## config.mk

```make
export PLATFORM = ihp-sg13g2
export DESIGN_NAME = hpu_axil_regs
export DESIGN_NICKNAME = d
export VERILOG_FILES = /design/src/rtl/hpu_axil_regs.sv
export SDC_FILE = /design/constraint.sdc
export NUM_CORES = 1
export LEC_CHECK = 0
export ABC_AREA = 1
export BUFFER_PORTS_ARGS = -buffer_cell sg13g2_buf_2
export CAP_MARGIN = 20
export CORE_MARGIN = 25
export CORE_UTILIZATION = 52
export CTS_BUF_LIST = sg13g2_buf_2
export DETAILED_ROUTE_END_ITERATION = 10
export GPL_TIMING_DRIVEN = 0
export PLACE_DENSITY = 0.78
export SLEW_MARGIN = 0
export SYNTH_ARGS = -nofsm -noshare
export SYNTH_HDL_FRONTEND = slang
export SYNTH_SLANG_ARGS = --single-unit
```

## constraint.sdc

```tcl
create_clock -name clk -period 1.71 [get_ports clk]
set_clock_uncertainty 0.1 [all_clocks]
set_input_delay 0 -clock clk [delete_from_list [all_inputs] [get_ports clk]]
set_output_delay 0 -clock clk [all_outputs]
set_load 0.01 [all_outputs]
```

## src/rtl/hpu_axil_regs.sv

```systemverilog
// AXI-Lite slave register file for the HPU control path: command register,
// read-write control words, sampled read-only status words and write pulses.
//
// state   | meaning
// --------+------------------------------------------------------------
// S_IDLE  | ready for a write (AW/W) or, failing that, a read (AR)
// S_AW    | write address captured, waiting for write data
// S_W     | write data captured, waiting for write address
// S_BRESP | write committed, holding the write response until BREADY
// S_RDEC  | read address captured, selecting and registering read data
// S_RRESP | holding read data/response until RREADY
module hpu_axil_regs #(
  parameter int ADDR_W   = 12,
  parameter int NUM_CTRL = 8,
  parameter int NUM_STAT = 4
) (
  input  logic                                           clk,
  input  logic                                           rst,
  input  logic [ADDR_W-1:0]                              s_awaddr,
  input  logic                                           s_awvalid,
  output logic                                           s_awready,
  input  logic [31:0]                                    s_wdata,
  input  logic [3:0]                                     s_wstrb,
  input  logic                                           s_wvalid,
  output logic                                           s_wready,
  output logic [1:0]                                     s_bresp,
  output logic                                           s_bvalid,
  input  logic                                           s_bready,
  input  logic [ADDR_W-1:0]                              s_araddr,
  input  logic                                           s_arvalid,
  output logic                                           s_arready,
  output logic [31:0]                                    s_rdata,
  output logic [1:0]                                     s_rresp,
  output logic                                           s_rvalid,
  input  logic                                           s_rready,
  output logic                                           run,
  output logic                                           gen,
  input  logic                                           gen_done,
  output logic [32*NUM_CTRL-1:0]                         ctrl,
  output logic [NUM_CTRL-1:0]                            wr_pulse,
  input  logic [32*((NUM_STAT > 0) ? NUM_STAT : 1)-1:0]  stat
);

  localparam int IDX_W = ADDR_W - 2;

  typedef enum logic [2:0] {
    S_IDLE, S_AW, S_W, S_BRESP, S_RDEC, S_RRESP
  } state_t;

  state_t            r_state, w_state_nxt;
  logic [IDX_W-1:0]  r_aw_idx, r_ar_idx, w_wr_idx_raw;
  logic [31:0]       r_wdata, w_wdata;
  logic [3:0]        r_wstrb, w_wstrb;
  logic [31:0]       r_ctrl [NUM_CTRL];
  logic [NUM_CTRL-1:0] r_wr_pulse;
  logic [1:0]        r_bresp, r_rresp, w_rd_resp;
  logic [31:0]       r_rdata, w_rd_data;
  logic [31:0]       w_wr_idx, w_rd_idx;
  logic              w_commit, w_wr_mapped;
  logic              w_unused;

  assign w_unused = ^{s_awaddr[1:0], s_araddr[1:0]};

  always_ff @(posedge clk) begin
    if (rst) r_state <= S_IDLE;
    else     r_state <= w_state_nxt;
  end

  always_comb begin
    w_state_nxt = r_state;
    case (r_state)
      S_IDLE: begin
        if (s_awvalid && s_wvalid) w_state_nxt = S_BRESP;
        else if (s_awvalid)        w_state_nxt = S_AW;
        else if (s_wvalid)         w_state_nxt = S_W;
        else if (s_arvalid)        w_state_nxt = S_RDEC;
      end
      S_AW:    if (s_wvalid)  w_state_nxt = S_BRESP;
      S_W:     if (s_awvalid) w_state_nxt = S_BRESP;
      S_BRESP: if (s_bready)  w_state_nxt = S_IDLE;
      S_RDEC:                 w_state_nxt = S_RRESP;
      S_RRESP: if (s_rready)  w_state_nxt = S_IDLE;
      default:                w_state_nxt = S_IDLE;
    endcase
  end

  always_comb begin
    s_awready = (r_state == S_IDLE) || (r_state == S_W);
    s_wready  = (r_state == S_IDLE) || (r_state == S_AW);
    s_arready = (r_state == S_IDLE);
    s_bvalid  = (r_state == S_BRESP);
    s_rvalid  = (r_state == S_RRESP);
  end

  // Whichever half of the write arrived earlier comes from the capture regs.
  assign w_wr_idx_raw = (r_state == S_AW) ? r_aw_idx : s_awaddr[ADDR_W-1:2];
  assign w_wdata      = (r_state == S_W)  ? r_wdata  : s_wdata;
  assign w_wstrb      = (r_state == S_W)  ? r_wstrb  : s_wstrb;
  assign w_wr_idx     = 32'(w_wr_idx_raw);
  assign w_rd_idx     = 32'(r_ar_idx);
  assign w_wr_mapped  = (w_wr_idx < NUM_CTRL);
  assign w_commit     = (r_state != S_BRESP) && (w_state_nxt == S_BRESP);

  always_ff @(posedge clk) begin
    if (rst) begin
      r_aw_idx <= '0;
      r_ar_idx <= '0;
      r_wdata  <= '0;
      r_wstrb  <= '0;
    end else begin
      if (s_awvalid && s_awready) r_aw_idx <= s_awaddr[ADDR_W-1:2];
      if (s_wvalid && s_wready) begin
        r_wdata <= s_wdata;
        r_wstrb <= s_wstrb;
      end
      if (r_state == S_IDLE && s_arvalid && !s_awvalid && !s_wvalid)
        r_ar_idx <= s_araddr[ADDR_W-1:2];
    end
  end

  // gen_done clear is applied first so a same-edge command write overrides it.
  always_ff @(posedge clk) begin
    if (rst) begin
      r_ctrl     <= '{default: '0};
      r_wr_pulse <= '0;
      r_bresp    <= 2'b00;
    end else begin
      r_wr_pulse <= '0;
      if (gen_done) r_ctrl[0][0] <= 1'b0;
      if (w_commit) begin
        r_bresp <= w_wr_mapped ? 2'b00 : 2'b10;
        for (int i = 0; i < NUM_CTRL; i++) begin
          if (w_wr_idx == i) begin
            r_wr_pulse[i] <= 1'b1;
            for (int k = 0; k < 4; k++)
              if (w_wstrb[k]) r_ctrl[i][8*k +: 8] <= w_wdata[8*k +: 8];
          end
        end
      end
      r_ctrl[0][31:2] <= '0;
    end
  end

  always_comb begin
    w_rd_data = '0;
    w_rd_resp = 2'b10;
    if (w_rd_idx < NUM_CTRL) begin
      w_rd_resp = 2'b00;
      for (int i = 0; i < NUM_CTRL; i++)
        if (w_rd_idx == i) w_rd_data = r_ctrl[i];
    end else if (w_rd_idx < NUM_CTRL + NUM_STAT) begin
      w_rd_resp = 2'b00;
      for (int j = 0; j < NUM_STAT; j++)
        if (w_rd_idx == NUM_CTRL + j) w_rd_data = stat[32*j +: 32];
    end
  end

  always_ff @(posedge clk) begin
    if (rst) begin
      r_rdata <= '0;
      r_rresp <= 2'b00;
    end else if (r_state == S_RDEC) begin
      r_rdata <= w_rd_data;
      r_rresp <= w_rd_resp;
    end
  end

  for (genvar gi = 0; gi < NUM_CTRL; gi++) begin : g_ctrl
    assign ctrl[32*gi +: 32] = r_ctrl[gi];
  end

  assign wr_pulse = r_wr_pulse;
  assign s_bresp  = r_bresp;
  assign s_rdata  = r_rdata;
  assign s_rresp  = r_rresp;
  assign run      = r_ctrl[0][1];
  assign gen      = r_ctrl[0][0];

endmodule

```

* Yosys cells after proc, flatten, opt, wreduce, memory -nomap -nowiden
Cells that the tools add are included.
** Word-level totals
- Latch bits :: 0
- Flip-flop bits (word level) :: 329
- Input bits :: 196
- ROM bits :: 0
- Output and inout bits :: 307
- RAM bits :: 0
- Logic and storage cells :: 188
- Memories :: 0
** Operators by class
- Divide/modulo/power cells :: 0
- Add/subtract/negate cells :: 0
- Order comparisons :: 3
- Muxes and demuxes :: 76
- Shift-type cells :: 0
- Reductions and logical operators :: 44
- Equal/unequal tests :: 25
- Bitwise gates (word level) :: 1
- Multipliers :: 0
** Operator list (number)
- $mux 32 :: 21
- $mux 226 :: 1
- $mux 8 :: 28
- $reduce_and 3->1 :: 29
- $eq 10x3->1 const B :: 8
- $logic_not 32->1 :: 2
- $eq 10x2->1 const B :: 4
- $eq 10x4->1 const B :: 4
- $lt 10x4->1 const B :: 3
- $mux 3 :: 8
- $eq 10x1->1 const B :: 2
- $pmux 3 s6 :: 1
- $mux 2 :: 6
- $mux 10 :: 1
- $eq 3x2->1 const B :: 3
- $mux 1 :: 9
- $logic_and 1x1->1 :: 7
- $eq 3x3->1 const B :: 2
- $mux 4 :: 1
- $eq 3x1->1 const B :: 1
- $logic_not 3->1 :: 1
- $ne 3x2->1 const B :: 1
- $logic_not 1->1 :: 2
- $logic_or 1x1->1 :: 2
- 2 further kinds :: 2

* Logic depth before layout (Yosys ltp)
- Depth after elaboration :: 10
- Gate-level depth with buffers :: 14

* Least setup slack after synthesis
No wires, ideal clock.
- Path type :: register to register
- Start :: register r_state[2]
- End :: register r_ctrl, in the netlist ctrl[119]
- Arrival :: 1330 ps
- Buffers on the path :: 4
- Setup slack :: 160 ps
- Required time :: 1491 ps
- Period minus slack after synthesis :: 1550 ps
- Stages on the path, launching flop included :: 13
- Cells stage by stage :: dfrbpq_1 buf_16 nor2_2 nand2_2 buf_8 o21ai_1 nand2_2 nor3_2 buf_8 nand2_2 buf_8 nand2b_1 nor2b_2
** Between the ends
- Cells in the longest elaborated chain, start to end :: 8
** Ends and longest elaborated chain
- from (decl) :: line 50 : state_t r_state, w_state_nxt;
- from (signal assigned) :: line 66 : else r_state <= w_state_nxt;
- $mux 3 :: line 76 : else if (s_arvalid) w_state_nxt = S_RDEC;
- $mux 3 :: line 75 : else if (s_wvalid) w_state_nxt = S_W;
- $mux 3 :: line 74 : else if (s_awvalid) w_state_nxt = S_AW;
- $mux 3 :: line 73 : if (s_awvalid && s_wvalid) w_state_nxt = S_BRESP;
- $pmux 3 s6 :: line 71 : case (r_state)
- $eq 3x2->1 :: line 102 : assign w_commit = (r_state != S_BRESP) && (w_state_nxt == S_BRESP);
- $logic_and 1x1->1 :: line 102
- $reduce_and 3->1 (no line)
- to (signal, indexed assignment) :: line 136 : if (w_wstrb[k]) r_ctrl[i][8*k +: 8] <= w_wdata[8*k +: 8];
- to (decl) :: line 54 : logic [31:0] r_ctrl [NUM_CTRL];
Several ways; a longest one is shown, not always the timed one.
A chain may end at the register's enable or synchronous reset.

* Final worst setup path
- Start :: register r_state[2]
- End :: register r_ctrl, in the netlist ctrl[182]
The elaborated chain is that of the path after synthesis.

==> metrics.csv <==
stage,metric,value,unit
outcome,run status,"finished, violations left",
outcome,failing checks,"fanout limit, setup timing",
timing,max-fanout violation count,1,
synth,largest cells by area after synthesis,"dfrbpq_1 43%, nand2_1 9.7%, nand3_1 9.3%",
cells_and_area,multi-input logic area,0.0171,mm²
synth,flop and latch count out of synthesis,327,
timing,Final setup violation count,260,
drt,post-route ant nets,0,
clock_network,CTS tree,done,
synth,post-synth cell types,27,
timing,slew at the pin closest to its max-slew limit,0.465,ns
floorplanning,Die Area,0.100,mm²
placement,routability cong.,0.612,
global_routing,first-pass GRT wire length,217000,µm
cells_and_area,register cell area after layout,0.0160,mm²
run,Max-Cap Viols,0,
synth,Mapped Cells,2583,
timing,Final Hold Fails,0,
cells_and_area,Finished Core Util,0.806,
cells_and_area,Layout Nets,4290,
setup_path,CP Max Fanout,8,
cells_and_area,# diodes,0,
timing,post-route minimum period,1.91,ns
cells_and_area,"commonest non-fill, non-tap cell in the layout",buf_2,
cells_and_area,Layout Cells excl Fill,4155,
placement,post-placement cell area,0.0448,mm²
global_routing,vias in the first global route,23829,
power_and_ir_drop,Design Power,17400,µW
global_routing,gr ovfl total,0,
timing,fin crit share,1.12,
floorplanning,Well Taps,0,
clock_network,CTS Root Cell,buf_2,
power_and_ir_drop,Pwr per Cell Area,308,mW/mm²
drt,vias,26390,
clock_network,CTS clock-pin slew for the worst setup and hold paths,0.07,ns
setup_path,critical path capture point type,flop,
drt,WL Metal3,66400,µm
cells_and_area,Fillers,2485,
power_and_ir_drop,leak pwr,1.49,µW
placement,# port buffers,465,
setup_path,worst path required time,2.05,ns
worst_hold_path,worst hold path type,primary input to flop,
drt,Via density,6.35,
clock_network,Worst-Skew Late Latency,0.60,ns
clock_network,CTS sink count,327,
drt,DRC,0,
timing,max-slew violation count,0,
drt,final WL,168000,µm
placement,HPWL Detailed,116000,µm
cells_and_area,post-route cell area,0.0566,mm²
timing,Rel. slew slack,0.814,
floorplanning,io pins,503,
setup_path,Crit Path Class,flop to flop,
floorplanning,core area,0.0702,mm²
drt,WL Metal4,29200,µm
drt,Initial DRC Count,3390,
placement,Cell Count Post-Placement,3557,
synth,synth warn,1,
floorplanning,Core Rows,70,
clock_network,H-tree Lvls,4,
global_routing,total track usage,0.204,
clock_network,CTS buffer count,98,
synth,Synth area leader,dfrbpq_1,
global_routing,initial antenna violation count,1,
timing,RSZ-0062 raised after global routing,yes,
setup_path,crit path launch type,flop,
synth,synthesized area,0.0369,mm²
cells_and_area,area grow syn2layout,53.5,%
cells_and_area,share of layout cells above drive strength 1,0.332,
drt,drt wl/cell,40.5,µm
power_and_ir_drop,maximum vdd ir drop,6590,µV
cells_and_area,most frequent cells in the layout,"626 x buf_2, 412 x nand2_1, 377 x nand3_1",
floorplanning,Die W,316,µm
synth,sequential-to-total area share from yosys stat,0.435,
global_routing,largest net degree at the start of global routing,17,
floorplanning,initial cell density of the core,0.525,
drt,wl on Metal2,69800,µm
setup_path,crit path DAT,2.26,ns
floorplanning,die height,316,µm
synth,syn_area_per_cell,14.3,µm²
synth,share of the synthesized area in the top cell type,0.435,
timing,FMAX,523,MHz
clock_network,CTS Buffer Depth,3,
timing,setup ws final,-0.201,ns
drt,drt pass-1 iters,5,
[final cells by class]
class | instances | area share
clock buffer | 113 | 0.0181
multi-input combinational | 1798 | 0.301
timing repair buffer | 1076 | 0.255
inverter | 187 | 0.0192
buffer | 247 | 0.0724
clock inverter | 48 | 0.00478
tie | 359 | 0.0460
sequential | 327 | 0.283
[state kept, by name, indices dropped and copies added (netlist names)]
name and count:
ctrl 226, wr_pulse 8, r_wstrb 4, r_ar_idx 10
s_rresp 1, s_rdata 32, s_bresp 1, r_state 3
r_aw_idx 10, r_wdata 32
[kinds of logic after synthesis]
| family | synth area share |
|---|---|
| other | 0.000394 |
| buffers and inverters | 0.119 |
| AOI/OAI and AO/OA | 0.0737 |
| DFF | 0.435 |
| and+or+nand+nor | 0.373 |
[power by group]
group          internal [µW]  total [µW]  switching [µW]
Clock                   1380        3730            2350
Sequential             10500       10500            65.5
Combinational           1490        3170            1680
Total                  13300       17400            4100
[cell usage after synthesis (all sizes together)]
library cell / number
nand2: 527
nand3: 377
dfrbpq: 327
buf: 269
nor2b: 235
inv: 187
nor2: 170
o21ai: 160
nand2b: 143
a21oi: 138
nor3: 44
and2: 2
a21o: 1
and3: 1
tiehi: 1
tielo: 1
[timing repair]
action	4_1_cts	5_1_grt
hold endpoints to repair	320	14
setup buffers	73	66
setup endpoints to repair	266	299
hold buffers	318	16
pin swaps	78	83
resized for setup	442	205
[metal layers]
metal   vias to the layer above  track usage  share of wire
Metal1                    11150            -              -
Metal2                    12172        0.464           0.41
Metal3                     2845        0.298           0.39
Metal4                      223       0.0693           0.17
Metal5                        -      0.00738          0.018
[metrics by stage]
stage,TNS [ns],setup slack [ns],hold slack (ns)
after floorplan,0,0.160,0.0403
after global placement,-11.35,-0.248,0.0755
after detailed placement,-170.03,-0.975,0.0859
after CTS,-1.34,-0.0518,0.00205
after global routing,-44.97,-0.264,-0.0276
final,-32.11,-0.201,0.0290
[critical path: stages, from the launching register on]
cell and delay, ns:
dfrbpq_2 0.24, nor2_2 0.12, buf_1 0.14, nand2_2 0.09
buf_8 0.11, nand2_2 0.04, nand2_2 0.13, nor2_2 0.10
buf_8 0.10, buf_8 0.08, buf_8 0.08, buf_16 0.07
buf_8 0.07, buf_8 0.07, nand3_1 0.12, nand2_2 0.07
nor2b_2 0.04
[final timing paths]
path,endpoint,cells past startpoint,slack (ns),from
worst max-delay path,ctrl[182]$_SDFFE_PP0P_,16,-0.20,r_state[2]$_SDFF_PP0_
worst min-delay path,s_rdata[12]$_SDFFE_PP0P_,6,0.03,stat[44]
worst max register to register,ctrl[182]$_SDFFE_PP0P_,16,-0.20,r_state[2]$_SDFF_PP0_
worst min register to register,r_ar_idx[8]$_SDFFE_PP0P_,2,0.21,r_ar_idx[8]$_SDFFE_PP0P_
Note: power is estimated with default switching activity, not from simulation.
